--- src/rtl/conv_pkg.sv ---
// rtl/conv_pkg.sv - shared types, widths and size helpers for the convolution sequencer
//   conv_state_t : sequencer FSM states
//   FM_W/WT_W/P_W: feature-map pixel, weight lane and PE result widths
//   n_pix/n_out  : pixel count of the feature map, output count of one pass
package conv_pkg;

    localparam int FM_W = 30;
    localparam int WT_W = 18;
    localparam int P_W  = 48;

    typedef enum logic [1:0] {
        IDLE   = 2'd0,
        STREAM = 2'd1,
        DRAIN  = 2'd2,
        DONE   = 2'd3
    } conv_state_t;

    function automatic int n_pix(input int fm);
        return fm * fm;
    endfunction

    function automatic int n_out(input int fm, input int k);
        return (fm - k + 1) * (fm - k + 1);
    endfunction

endpackage

--- src/rtl/conv_out_writer.sv ---
// rtl/conv_out_writer.sv - PE result capture into the output buffer with overflow detection
//   i_clk, i_rst        : clock, synchronous active-high reset
//   i_clear             : zero the output count (pass start)
//   i_active            : capture window (STREAM/DRAIN)
//   i_valid, i_p        : PE result strobe and value
//   o_wr_en/addr/data   : registered output-buffer write
//   o_complete          : this cycle completes (or has completed) the output set
//   o_ovf               : a valid arrived with the output set already full
module conv_out_writer
    import conv_pkg::*;
#(
    parameter int OUT_ADDR_W = 8,
    parameter int N_OUT      = 9
) (
    input  logic                  i_clk,
    input  logic                  i_rst,
    input  logic                  i_clear,
    input  logic                  i_active,
    input  logic                  i_valid,
    input  logic [P_W-1:0]        i_p,
    output logic                  o_wr_en,
    output logic [OUT_ADDR_W-1:0] o_wr_addr,
    output logic [P_W-1:0]        o_wr_data,
    output logic                  o_complete,
    output logic                  o_ovf
);

    // One extra bit so the count can sit at N_OUT without wrapping.
    localparam int CNT_W = OUT_ADDR_W + 1;
    localparam logic [CNT_W-1:0] CNT_FULL = CNT_W'(N_OUT);
    localparam logic [CNT_W-1:0] CNT_LAST = CNT_W'(N_OUT - 1);

    logic [CNT_W-1:0]      count_q, count_d;
    logic                  wr_en_q, wr_en_d;
    logic [OUT_ADDR_W-1:0] wr_addr_q, wr_addr_d;
    logic [P_W-1:0]        wr_data_q, wr_data_d;
    logic                  accept;

    always_comb begin
        count_d   = count_q;
        wr_en_d   = 1'b0;
        wr_addr_d = wr_addr_q;
        wr_data_d = wr_data_q;
        accept    = 1'b0;
        o_ovf     = 1'b0;
        if (i_clear) begin
            count_d = '0;
        end else if (i_active && i_valid) begin
            if (count_q < CNT_FULL) begin
                accept    = 1'b1;
                wr_en_d   = 1'b1;
                wr_addr_d = count_q[OUT_ADDR_W-1:0];
                wr_data_d = i_p;
                count_d   = count_q + CNT_W'(1);
            end else begin
                o_ovf = 1'b1;
            end
        end
    end

    // Completion either on the accepting cycle of the last result, or later if
    // the set filled up early (results arriving while still streaming).
    assign o_complete = i_active && ((accept && (count_q == CNT_LAST)) || (count_q >= CNT_FULL));

    always_ff @(posedge i_clk) begin
        if (i_rst) begin
            count_q   <= '0;
            wr_en_q   <= 1'b0;
            wr_addr_q <= '0;
            wr_data_q <= '0;
        end else begin
            count_q   <= count_d;
            wr_en_q   <= wr_en_d;
            wr_addr_q <= wr_addr_d;
            wr_data_q <= wr_data_d;
        end
    end

    assign o_wr_en   = wr_en_q;
    assign o_wr_addr = wr_addr_q;
    assign o_wr_data = wr_data_q;

endmodule

--- src/rtl/conv_sequencer.sv ---
// rtl/conv_sequencer.sv - runs one convolution pass on an attached PE
//   i_clk, i_rst                 : clock, synchronous active-high reset
//   i_start, i_weight            : pass start pulse (IDLE only) and kernel weights
//   o_busy, o_done, o_err        : pass in progress, completion pulse, sticky error
//   o_fm_rd, o_fm_addr, i_fm_data: FM memory read port (data one cycle after read)
//   o_pe_en, o_DataFM, o_Weight  : PE drive
//   i_pe_valid, i_pe_P           : PE result
//   o_wr_en/addr/data            : output-buffer write port
module conv_sequencer
    import conv_pkg::*;
#(
    parameter int KERNEL_SIZE = 2,
    parameter int FM_SIZE     = 4,
    parameter int FM_ADDR_W   = 8,
    parameter int OUT_ADDR_W  = 8,
    parameter int DRAIN_MAX   = 32
) (
    input  logic                                  i_clk,
    input  logic                                  i_rst,
    input  logic                                  i_start,
    input  logic [KERNEL_SIZE*KERNEL_SIZE*WT_W-1:0] i_weight,
    output logic                                  o_busy,
    output logic                                  o_done,
    output logic                                  o_err,
    output logic                                  o_fm_rd,
    output logic [FM_ADDR_W-1:0]                  o_fm_addr,
    input  logic [FM_W-1:0]                       i_fm_data,
    output logic                                  o_pe_en,
    output logic [FM_W-1:0]                       o_DataFM,
    output logic [KERNEL_SIZE*KERNEL_SIZE*WT_W-1:0] o_Weight,
    input  logic                                  i_pe_valid,
    input  logic [P_W-1:0]                        i_pe_P,
    output logic                                  o_wr_en,
    output logic [OUT_ADDR_W-1:0]                 o_wr_addr,
    output logic [P_W-1:0]                        o_wr_data
);

    localparam int N_PIX = n_pix(FM_SIZE);
    localparam int N_OUT = n_out(FM_SIZE, KERNEL_SIZE);
    localparam int W_W   = KERNEL_SIZE * KERNEL_SIZE * WT_W;
    localparam int DR_W  = $clog2(DRAIN_MAX + 1);
    localparam logic [FM_ADDR_W-1:0] LAST_ADDR = FM_ADDR_W'(N_PIX - 1);
    localparam logic [DR_W-1:0]      DRAIN_LAST = DR_W'(DRAIN_MAX - 1);

    conv_state_t          state_q, state_d;
    logic [FM_ADDR_W-1:0] addr_q, addr_d;
    logic                 rd_dly_q, rd_dly_d;
    logic                 pe_en_q, pe_en_d;
    logic [FM_W-1:0]      data_fm_q, data_fm_d;
    logic [W_W-1:0]       weight_q, weight_d;
    logic [DR_W-1:0]      drain_q, drain_d;
    logic                 err_q, err_d;

    logic                 start_acc;
    logic                 wr_active;
    logic                 wr_complete;
    logic                 wr_ovf;

    assign wr_active = (state_q == STREAM) || (state_q == DRAIN);

    always_comb begin
        state_d   = state_q;
        addr_d    = addr_q;
        rd_dly_d  = 1'b0;
        pe_en_d   = 1'b0;
        data_fm_d = '0;
        weight_d  = weight_q;
        drain_d   = drain_q;
        err_d     = err_q | wr_ovf;
        start_acc = 1'b0;

        case (state_q)
            IDLE: begin
                if (i_start) begin
                    start_acc = 1'b1;
                    weight_d  = i_weight;
                    err_d     = 1'b0;
                    addr_d    = '0;
                    drain_d   = '0;
                    state_d   = STREAM;
                end
            end
            STREAM: begin
                rd_dly_d = 1'b1;
                // The PE enable rises with the first returned pixel and then
                // never drops until DONE, since a low i_en resets the PE.
                pe_en_d   = rd_dly_q;
                data_fm_d = rd_dly_q ? i_fm_data : '0;
                if (addr_q == LAST_ADDR) begin
                    addr_d  = '0;
                    state_d = DRAIN;
                end else begin
                    addr_d = addr_q + FM_ADDR_W'(1);
                end
            end
            DRAIN: begin
                drain_d = drain_q + DR_W'(1);
                // Completion outranks the timeout when both land together.
                if (wr_complete) begin
                    state_d = DONE;
                end else if (drain_q == DRAIN_LAST) begin
                    state_d = DONE;
                    err_d   = 1'b1;
                end
                if (state_d != DONE) begin
                    pe_en_d = 1'b1;
                    // First drain cycle still carries the last pixel's data.
                    data_fm_d = rd_dly_q ? i_fm_data : '0;
                end
            end
            DONE: begin
                state_d = IDLE;
            end
            default: begin
                state_d = IDLE;
            end
        endcase
    end

    always_ff @(posedge i_clk) begin
        if (i_rst) begin
            state_q   <= IDLE;
            addr_q    <= '0;
            rd_dly_q  <= 1'b0;
            pe_en_q   <= 1'b0;
            data_fm_q <= '0;
            weight_q  <= '0;
            drain_q   <= '0;
            err_q     <= 1'b0;
        end else begin
            state_q   <= state_d;
            addr_q    <= addr_d;
            rd_dly_q  <= rd_dly_d;
            pe_en_q   <= pe_en_d;
            data_fm_q <= data_fm_d;
            weight_q  <= weight_d;
            drain_q   <= drain_d;
            err_q     <= err_d;
        end
    end

    conv_out_writer #(
        .OUT_ADDR_W (OUT_ADDR_W),
        .N_OUT      (N_OUT)
    ) u_out_writer (
        .i_clk      (i_clk),
        .i_rst      (i_rst),
        .i_clear    (start_acc),
        .i_active   (wr_active),
        .i_valid    (i_pe_valid),
        .i_p        (i_pe_P),
        .o_wr_en    (o_wr_en),
        .o_wr_addr  (o_wr_addr),
        .o_wr_data  (o_wr_data),
        .o_complete (wr_complete),
        .o_ovf      (wr_ovf)
    );

    assign o_busy    = (state_q != IDLE);
    assign o_done    = (state_q == DONE);
    assign o_err     = err_q;
    assign o_fm_rd   = (state_q == STREAM);
    assign o_fm_addr = addr_q;
    assign o_pe_en   = pe_en_q;
    assign o_DataFM  = data_fm_q;
    assign o_Weight  = weight_q;

endmodule

--- config.mk ---
export PLATFORM = asap7
export DESIGN_NAME = conv_sequencer
export DESIGN_NICKNAME = d
export VERILOG_FILES = /design/src/rtl/conv_pkg.sv /design/src/rtl/conv_out_writer.sv /design/src/rtl/conv_sequencer.sv
export SDC_FILE = /design/constraint.sdc
export NUM_CORES = 1
export LEC_CHECK = 0
export BUFFER_PORTS_ARGS = -buffer_cell BUFx4_ASAP7_75t_R
export CAP_MARGIN = 20
export CORE_ASPECT_RATIO = 1.4
export CORE_MARGIN = 1
export CORE_UTILIZATION = 40
export CORNER = WC
export DETAILED_ROUTE_END_ITERATION = 7
export GPL_ROUTABILITY_DRIVEN = 0
export PLACE_DENSITY_LB_ADDON = 0.08
export SLEW_MARGIN = 20
export SYNTH_ARGS = -nofsm -noshare
export SYNTH_HDL_FRONTEND = slang
export SYNTH_HIERARCHICAL = 1
export SYNTH_MINIMUM_KEEP_SIZE = 0
export SYNTH_SLANG_ARGS = --single-unit
--- constraint.sdc ---
# times in ps, capacitances in fF
create_clock -name i_clk -period 700 [get_ports i_clk]
set_input_delay 70 -clock i_clk [delete_from_list [all_inputs] [get_ports i_clk]]
set_output_delay 70 -clock i_clk [all_outputs]
set_load 1 [all_outputs]
# Yosys cells after proc, flatten, opt, wreduce, memory -nomap -nowiden
# Cells that the tools add are included.
# word_totals
out_inout_bits	172
regBits	187
input_bits	154
elab_cells	73
# classes
n_bitwise	2
eq_ne	9
n_addsub	3
n_mux	29
n_lt_le_gt_ge	2
n_reduce_logical	16
# op_table
operator	n
$mux 30	2
$pmux 30 s2	1
$mux 8	2
$pmux 8 s2	1
$mux 1	13
$pmux 6 s2	1
$mux 2	5
$reduce_and 2->1	5
$add 9x1->9 const B	1
$eq 9x4->1 const B	1
$ge 9x4->1 const B	1
$lt 9x4->1 const B	1
$add 8x1->8 const B	1
$eq 8x4->1 const B	1
$pmux 2 s4	1
$add 6x1->6 const B	1
$eq 6x5->1 const B	1
$mux 6	1
$reduce_bool 2->1	3
$eq 2x2->1 const B	2
$ne 2x2->1 const B	2
$pmux 1 s2	2
$logic_and 1x1->1	3
$reduce_and 3->1	1
other kinds (7)	8

# Longest topological paths before layout
# Gate-level depths: netlist of the first run.
# depth
depth_word	13
ltp_mapped	11
ltp_nobuf	11

# Cells and area by module
# The synthesis of the first run kept the hierarchy.
# modules_own_cells
mod	area_per_inst_um2	cells_each	n_inst
conv_sequencer	74.227	605	1
conv_out_writer	40.139	297	1

# Worst setup path after synthesis of the first run
# No wires, ideal clock.
# synth_path
kind	reg-to-reg
from	reg state_q[0]
to	reg u_out_writer.wr_data_q[10], in the netlist u_out_writer/o_wr_data[10]
stages_incl_launch_ff	12
t_required_ps	671.8
setup_ps	28.2
setup_slack_ps	161.9
synth_period_minus_slack_ps	538.1
arrival_time_ps	509.8
path_cell_list	DFFHQNx1 -> NAND3x2 -> INVx1 -> BUFx3 -> BUFx3 -> OR2x2 -> BUFx4f -> INVx2 -> AND4x1 -> BUFx3 -> BUFx3 -> OA22x2
# synth_via
elab_chain_len	4
# synth_rtl
element	line	rtl
from (decl)	conv_sequencer.sv:45	conv_state_t state_q, state_d;
from (signal assigned)	conv_sequencer.sv:131	state_q <= state_d;
$logic_not 2->1	conv_sequencer.sv:72	case (state_q)
$mux 1	conv_sequencer.sv:72	
named net start_acc	conv_sequencer.sv:54	logic start_acc;
$not 1->1 (no source line)	--	
$reduce_and 3->1 (no source line)	--	
to (signal assigned)	conv_out_writer.sv:75	wr_data_q <= wr_data_d;
to (decl)	conv_out_writer.sv:36	logic [P_W-1:0] wr_data_q, wr_data_d;
# The timed path passes the listed nets, and every way through them passes these cells.
# A chain may end at the register's enable or synchronous reset.

# Worst setup path after layout of the first run
# layout_path
from	reg state_q[1]
to	reg data_fm_q[7], in the netlist o_DataFM[7]
# layout_via
elab_chain_len	13
# layout_rtl
element	line	rtl
$eq 2x1->1 / $eq 2x2->1 (equally long branches)	conv_sequencer.sv:59	assign wr_active = (state_q == STREAM) || (state_q == DRAIN);
$logic_or 1x1->1	conv_sequencer.sv:59	
$logic_and 1x1->1	conv_out_writer.sv:48	end else if (i_active && i_valid) begin
$mux 1	conv_out_writer.sv:48	
$mux 1	conv_out_writer.sv:46	if (i_clear) begin
$logic_and 1x1->1	conv_out_writer.sv:63	assign o_complete = i_active && ((accept && (count_q == CNT_LAST)) || (count_q >= CNT_FULL));
$logic_or 1x1->1	conv_out_writer.sv:63	
$logic_and 1x1->1 *	conv_out_writer.sv:63	
named net wr_complete	conv_sequencer.sv:56	logic wr_complete;
$mux 2 *	conv_sequencer.sv:99	if (wr_complete) begin
$mux 2 *	conv_sequencer.sv:72	
$ne 2x2->1 *	conv_sequencer.sv:105	if (state_d != DONE) begin
$mux 30 *	conv_sequencer.sv:105	
$pmux 30 s2 *	conv_sequencer.sv:72	
to (signal assigned)	conv_sequencer.sv:135	data_fm_q <= data_fm_d;
to (decl)	conv_sequencer.sv:49	logic [FM_W-1:0] data_fm_q, data_fm_d;
# Mark *: on every way through the listed nets, which the timed path passes. The rest lies on a longest branch. The select of a mux whose other input is x is not followed.

==> metrics, run 1 <==
CP arrival=727 ps; combinational family with the most area after synthesis=simple AND/OR/NAND/NOR gates; Clk Latency, worst-skew pair=128 ps; Initial Utilization=40.7%; Vias/cell=5.95; Max Fclk=1.61 GHz; cts bufs inserted=17; sw power=163 uW; routed len/inst=1.93 microns; FF+latch count, synth=187; clk root buf=BUFx4; Clk pin slew, worst setup/hold paths=26 ps; worst-path cell chain=INVx1, NAND2x1, NAND2x1, NAND2x1, OR3x1, INVx1, OA21x2, OR3x1, OAI21x1, BUFx2, AND3x1; PortBufs=325; power share of the clock group=32.7%; worst setup path startpoint=state_q[1]; slowest stage cell on the critical path=DFFHQNx1; full die area=358 sq um; status=finished clean; M2 WL=948 microns; die height=22.0 microns; reg-to-reg endpoint=o_DataFM[7]; CTS max path bufs=2; DR pass1 iterations=4; FP Rows=73; Placed Area=142 sq um; sequential power share=43.6%; Post-Syn Instances=902; nets=1380; core region area=281 sq um; synth warn=33; RSZ-0062 raised after global routing=false; Hold Path End=u_out_writer/o_wr_data[34]; total track usage=9.09%; Net Count, Synth=1056; syn_area_per_cell=0.127 sq um; compound-gate portion of the synthesized area=17.2%; distinct cell type count after synthesis=32; endpoints failing setup=0; die width=16.3 microns; sequential share of the synthesized area=47.7%; M4 WL=280 microns; DPL Wire Length=1910 microns; max-cap check violation count=0; diode count=0; worst-case reg-to-reg path depth=11; Leak=2320 nW; GRT Residual Overflow=0; vias in the first global route=8083; most frequent CP cell=NAND2x1; Post-Route WL=2670 microns; synthesized area=114 sq um; Worst-Margin Slew=197 ps; critical path launch point type=register; detailed-route via count=8229; Bufs and invs on worst path=3; post-synthesis adder-cell area fraction=0%; post-route ant nets=0; H-Tree Depth=4; pin count of the biggest net entering global routing=77; post-synthesis xor/xnor area fraction=0.140%; post-cts resize count=0; Fin. Hold Viols=0; Setup WS pre-CTS=86.8 ps; TritonCTS clock tree=done; Worst Path Max Fanout=30; post-route setup slack=77.1 ps; DRC=0; Worst Hold Path Cells=3; Boundary Pins=326; Slew Viols, Final=0; layout cell share with drive strength beyond 1=58.2%; Final min period=623 ps; power per cell area=4360 nW/um^2; first-pass GRT wire length=4130 microns; Hold Crit Start=i_pe_P[34]; CP Class=register to register; Hold WC Path Type=primary input to register; final period utilization=89.0%; delay-heaviest family, CP=simple AND/OR/NAND/NOR gates; Req. time, crit path=804 ps; Switching Share=23.9%; simple-gate share of the synthesized area=18.1%; R2R setup slack=77 ps; Max IR drop VDD=1520 uV; Final Cell Area=156 sq um; Starting DRT DRC Count=188; RR Startpoint=state_q[1]; utilization after layout=55.5%; Comb pwr share=23.7%; setup bufs post-CTS=0; Int Pwr=516 uW; largest stage delay on the critical path=97 ps; worst rel slew slack=38.5%; clk_skew=8.00 ps; area grow syn2layout=36.4%; crit end category=register; CTS sink count=187; DR WL M3=1240 microns; TNS Setup=0 ps
[sequential cells by signal, indices dropped and copies added (netlist names)]
signal / count
drain_q: 6
o_DataFM: 30
o_Weight: 72
o_err: 1
o_fm_addr: 8
o_pe_en: 1
rd_dly_q: 1
state_q: 2
u_out_writer/count_q: 9
u_out_writer/o_wr_addr: 8
u_out_writer/o_wr_data: 48
u_out_writer/o_wr_en: 1
[layer usage]
layer  up-vias  global-route usage (%)  part of all wire (%)
M2        4136                    18.1                    36
M6           0                       0                     0
M4         202                    4.38                    11
M1        3420                       -                     -
M3         471                    17.6                    47
M7           -                       0                     0
M5           0                    4.75                   7.4
[how the worst max path moves through the flow]
stage          cells after the start                         end
6_report                          11                 o_DataFM[7]
2_1_floorplan                     11  u_out_writer/o_wr_data[10]
5_1_grt                           11                 o_DataFM[7]
3_3_place_gp                      11                o_DataFM[20]
3_5_place_dp                      11                o_DataFM[22]
4_1_cts                           11                o_DataFM[22]
[power groups by stage]
stage | clock network (mW) | registers [mW] | logic [mW]
2_1_floorplan | 0 | 0.305 | 0.105
3_3_place_gp | 0 | 0.305 | 0.153
3_5_place_dp | 0 | 0.305 | 0.153
4_1_cts | 0.227 | 0.297 | 0.162
5_1_grt | 0.235 | 0.298 | 0.171
6_report | 0.222 | 0.297 | 0.161
[cell type report]
| class | count | area (sq um) |
|---|---|---|
| clock buffers | 26 | 5.51 |
| clock inverters | 5 | 0.437 |
| fillers | 1470 | 125 |
| inverters | 188 | 8.31 |
| multi-input cells | 387 | 40.5 |
| flip-flops and latches | 187 | 54.5 |
| well taps | 146 | 4.26 |
| repair buffers | 445 | 42.4 |
[cells in the mapped netlist]
master / count / area share, %
NAND2x1: 9 / 0.69
AO21x1: 6 / 0.46
OR2x2: 88 / 6.7
AO31x2: 1 / 0.20
NAND2x2: 2 / 0.25
AND5x1: 1 / 0.10
OA22x2: 37 / 4.7
DFFHQNx1: 187 / 48
AOI21x1: 6 / 0.61
OR3x2: 1 / 0.089
AOI211x1: 1 / 0.15
INVx2: 3 / 0.15
OA21x2: 14 / 1.2
BUFx2: 110 / 7.0
AND2x2: 3 / 0.23
OR5x1: 4 / 0.41
OAI21x1: 5 / 0.51
INVx1: 185 / 7.1
BUFx3: 22 / 1.7
OR3x1: 14 / 1.1
NOR3x1: 3 / 0.42
NOR2x1: 52 / 4.0
BUFx4f: 3 / 0.31
XNOR2x2: 1 / 0.14
AND4x1: 8 / 0.71
AND5x2: 1 / 0.25
AO32x1: 2 / 0.20
AND4x2: 1 / 0.10
BUFx6f: 5 / 0.64
OA211x2: 89 / 9.1
NAND3x2: 1 / 0.25
AND3x1: 37 / 2.8
[worst min-delay path, delay by kind of cell]
family,cells,cell delay (ps)
buffers and inverters,2,60
AOI/OAI and AO/OA,1,35
[cell usage in the layout, fill, tap and decap left out, drive strengths merged]
cell type / count
INV: 193
AND2: 3
AOI21: 6
OA211: 89
NAND2: 11
BUF: 471
AO32: 2
OR2: 88
AO21: 6
NAND3: 1
AND3: 37
AND5: 2
NOR2: 52
OR3: 15
OAI21: 5
OR5: 4
NOR3: 3
AOI211: 1
OA22: 37
DFFHQN: 187
OA21: 14
XNOR2: 1
AO31: 1
AND4: 9
[metrics by stage]
| stage | power (mW) | hold WS (ps) | std cells |
|---|---|---|---|
| 2_1_floorplan | 0.410 | 72.9 | 902 |
| 3_3_place_gp | 0.459 | 80.8 | 1243 |
| 3_5_place_dp | 0.458 | 79.4 | 1243 |
| 4_1_cts | 0.686 | 8.77 | 1382 |
| 5_1_grt | 0.703 | 3.01 | 1384 |
| 6_report | 0.681 | 15.5 | 1384 |
[cell families (layout without fill, tap and decap cells)]
family                 after synthesis  after routing
flip-flops                         187            187
XOR/XNOR                             1              1
AND/OR/NAND/NOR                    225            225
AO/OA/AOI/OAI                      161            161
buffers and inverters              328            664
[repair_timing]
action                                  in CTS  in global routing
endpoints found under the hold margin       78                  0
endpoints found under the setup margin       0                  0
hold buffers                               108                  0
Power figures use the tool's default switching activity.
==> run 2: changes to the inputs <==
--- a/config.mk
+++ b/config.mk
@@ -16,2 +16,3 @@
 export PLACE_DENSITY_LB_ADDON = 0.08
+export SKIP_CTS_REPAIR_TIMING = 1
 export SLEW_MARGIN = 20
--- a/constraint.sdc
+++ b/constraint.sdc
@@ -4,2 +4,2 @@
 set_output_delay 70 -clock i_clk [all_outputs]
-set_load 1 [all_outputs]
+set_load 5 [all_outputs]
==> metrics, run 2 (synthesis results as in run 1) <==
status=finished clean; post-route ant nets=0; Fin. Hold Viols=0; Hold WC Path Type=primary input to register; Post-Place Cells=1243; delay-heaviest family, CP=simple AND/OR/NAND/NOR gates; Layout fillers=1478; area grow syn2layout=36.4%; routed len/inst=1.93 microns; Req. time, crit path=803 ps; Worst setup endpoint=o_DataFM[11]; CTS max path bufs=2; Final min period=623 ps; full die area=358 sq um; Stages on worst setup path=11; CTS sink count=187; Leak=2320 nW; core region area=281 sq um; TritonCTS clock tree=done; power per cell area=4600 nW/um^2; clk_skew=7.74 ps; H-Tree Depth=4; Starting DRT DRC Count=190; GRT Residual Overflow=0; endpoints failing setup=0; worst-path cell chain=INVx1, NAND2x1, NAND2x1, NAND2x1, OR3x1, INVx1, OA21x2, OR3x1, OAI21x1, BUFx2, AND3x1; worst rel slew slack=38.2%; TNS Setup=0 ps; critical path launch point type=register; Worst Path Max Fanout=30; Max IR drop VDD=1540 uV; nets=1380; M2 WL=954 microns; PortBufs=325; Max Fclk=1.61 GHz; Clk pin slew, worst setup/hold paths=26 ps; M4 WL=285 microns; total track usage=8.88%; detailed-route via count=8227; worst-case reg-to-reg path depth=11; largest stage delay on the critical path=97 ps; crit end category=register; CP Class=register to register; final period utilization=88.9%; most frequent CP cell=NAND2x1; RR Startpoint=state_q[1]; most common cell after layout, fill and taps aside=BUFx4; DR pass1 iterations=4; DRC=0; CP arrival=725 ps; die height=22.0 microns; pin count of the biggest net entering global routing=77; first-pass GRT wire length=3990 microns; RSZ-0062 raised after global routing=false; clk root buf=BUFx4; slowest stage cell on the critical path=DFFHQNx1; Setup WS pre-CTS=86.8 ps; Initial Utilization=40.7%; Worst-Margin Slew=198 ps; post-route setup slack=77.5 ps; DPL Wire Length=1910 microns; Slew Viols, Final=0; Boundary Pins=326; Bufs and invs on worst path=3; fin cells=1384; die width=16.3 microns; cts bufs inserted=17; worst setup path startpoint=state_q[1]; DR WL M3=1240 microns; Worst Hold Path Cells=3; Vias/cell=5.94; utilization after layout=55.5%; R2R setup slack=77 ps; FP Rows=73; layout cell share with drive strength beyond 1=58.2%; max reg flops=72; reg-to-reg endpoint=o_DataFM[11]; max-cap check violation count=0; vias in the first global route=7543; Post-Route WL=2680 microns; most frequent cells in the layout=BUFx4 (326), DFFHQNx1 (187), INVx1 (183), BUFx2 (115), OA211x2 (89); Clk Latency, worst-skew pair=127 ps; diode count=0
==> run 2: cell counts in the layout (fill, tap and decap cells not counted) <==
Identical to the previous run, type by type.
==> run 2: worst min path at each step <==
stage                                    startpoint                          to
after global routing                     i_pe_P[36]  u_out_writer/o_wr_data[36]
after global placement    u_out_writer/o_wr_addr[7]   u_out_writer/o_wr_addr[7]
after CTS                              i_fm_data[8]                 o_DataFM[8]
after floorplan                        i_fm_data[0]                 o_DataFM[0]
after detailed placement  u_out_writer/o_wr_addr[7]   u_out_writer/o_wr_addr[7]
final                                    i_pe_P[34]  u_out_writer/o_wr_data[34]
==> run 2: metal layers <==
layer  vias up  part of all wire, %  global-route usage [%]
M1        3420                    -                       -
M5           0                  7.4                    5.37
M4         200                   11                    5.14
M2        4140                   36                    17.2
M3         467                   46                    16.4
M6           0                    0                       0
M7           -                    0                       0
==> run 2: through the flow <==
step           hold WS (ps)  total power, mW  cell area [sq um]
2_1_floorplan          72.9            0.446                114
3_3_place_gp           80.8            0.495                142
3_5_place_dp           79.4            0.495                142
4_1_cts               -30.5            0.714                148
5_1_grt                3.01            0.740                156
6_report               15.6            0.718                156
==> run 2: cell type report <==
class / count / area [sq um] / area share [%]
repair buffers: 445 / 42.4 / 27.2
well taps: 146 / 4.26 / 2.73
multi-input cells: 387 / 40.5 / 26.0
clock buffers: 26 / 5.51 / 3.53
clock inverters: 5 / 0.437 / 0.280
flip-flops and latches: 187 / 54.5 / 35.0
inverters: 188 / 8.31 / 5.33
==> run 2: worst reg2reg max path, delay by kind of cell, from the launching register on <==
family	cells	stage delay, ps
compound gates	2	61
buf+inv	3	162
flops	1	97
simple gates	6	279
==> run 2: power by group <==
part           switching [mW]  total, mW  internal, mW
sequential            0.00942      0.297         0.287
combinational          0.0987      0.198        0.0979
clock                  0.0908      0.223         0.132
==> run 3: changes to the inputs <==
==> constraint.sdc (replaced) <==
# times in ps, capacitances in fF
create_clock -name i_clk -period 700 [get_ports i_clk]
set_input_delay 0 -clock i_clk [delete_from_list [all_inputs] [get_ports i_clk]]
set_output_delay 0 -clock i_clk [all_outputs]
set_load 5 [all_outputs]
==> metrics, run 3 (synthesis results as in run 1) <==
DPL Wire Length=1930 microns; TNS Setup=0 ps; Placed Area=142 sq um; Final Cell Area=166 sq um; GRT Residual Overflow=0; area grow syn2layout=45.4%; post-route setup slack=53.5 ps; full die area=358 sq um; post-route ant nets=0; clk root buf=BUFx4; fin cells=1533; total power=713 uW; Max IR drop VDD=1770 uV; Clk Latency, worst-skew pair=127 ps; FP Rows=73; CP arrival=752 ps; status=finished, violations left; total track usage=8.78%; nets=1528; routed len/inst=1.82 microns; Starting DRT DRC Count=175; CTS max path bufs=2; Fin. Hold Viols=137; diode count=0; tightest hold margin=-39.4 ps; Setup WS pre-CTS=86.4 ps; TritonCTS clock tree=done; vias in the first global route=7652; critical path launch point type=register; PortBufs=325; DRC=0; Layout fillers=1515; endpoints failing setup=0; worst rel slew slack=36.3%; CTS sink count=187; CP Class=register to register; Max Fclk=1.55 GHz; cts bufs inserted=17; Req. time, crit path=806 ps; most frequent cells in the layout=BUFx4 (326), BUFx2 (263), DFFHQNx1 (187), INVx1 (183), OA211x2 (89); Post-Place Cells=1245; final period utilization=92.4%; Leak=2520 nW; failing checks=negative hold slack; first-pass GRT wire length=3980 microns; utilization after layout=59.2%; Post-Route WL=2790 microns; Initial Utilization=40.7%; die width=16.3 microns; DR pass1 iterations=4; max-cap check violation count=0; Final min period=647 ps; power per cell area=4290 nW/um^2; Vias/cell=5.84; detailed-route via count=8955; Worst-Margin Slew=204 ps; core region area=281 sq um; max reg flops=72; pin count of the biggest net entering global routing=77; Worst Path Max Fanout=30; Clk pin slew, worst setup/hold paths=27 ps; Boundary Pins=326; H-Tree Depth=4; clk_skew=9.13 ps; Hold WC Path Type=primary input to register; layout cell share with drive strength beyond 1=62.7%; most common cell after layout, fill and taps aside=BUFx4; Slew Viols, Final=0; RSZ-0062 raised after global routing=false; die height=22.0 microns; crit end category=register
-- run 3: cell types whose count changed in the layout (fill, tap and decap cells not counted) --
cell,change
BUFx3,+1
CKINVDCx5p33,+1
BUFx24,-2
BUFx12,-1
BUFx2,+148
BUFx6f,-1
INVx6,+3
-- run 3: path summary, 6_finish.rpt --
kind | start | to | slack [ps] | depth (start not counted)
hold reg to reg | u_out_writer/o_wr_addr[6] | u_out_writer/o_wr_addr[6] | 81 | 1
setup reg to reg | state_q[1] | o_DataFM[4] | 53 | 12
setup / recovery | state_q[1] | o_DataFM[4] | 53 | 12
hold / removal | i_weight[0] | o_Weight[0] | -39 | 3
-- run 3: layout make-up --
class	instances	area (sq um)	area share, %
Sequential cell	187	54.5	32.8
Timing Repair Buffer	593	53.1	31.9
Multi-Input combinational cell	387	40.5	24.4
Inverter	188	8.31	5.00
Clock buffer	23	4.43	2.67
Tap cell	146	4.26	2.56
Clock inverter	9	1.11	0.666
-- run 3: metal layers --
metal,vias to the layer above,share of wire (%),routed length [microns],GRT usage (%)
M1,3717,-,-,-
M2,4537,35,980,17.4
M3,512,47,1320,16.3
M4,189,11,311,5.17
M5,0,6.6,183,4.69
M6,0,0,0,0
M7,-,0,0,0
-- run 3: report_power, final --
part | internal (mW) | switching (mW)
registers | 0.287 | 0.00962
clock network | 0.108 | 0.0953
logic | 0.108 | 0.102
total | 0.503 | 0.207
-- run 3: critical path, stage by stage, from the launching register on --
cell and delay (ps):
DFFHQNx1 98, INVx1 57, NAND2x1 50, NAND2x1 31
NAND2x1 38, OR3x1 33, INVx1 12, OA21x2 37
OR3x1 55, OAI21x1 22, BUFx2 92, AND3x1 63
BUFx2 30
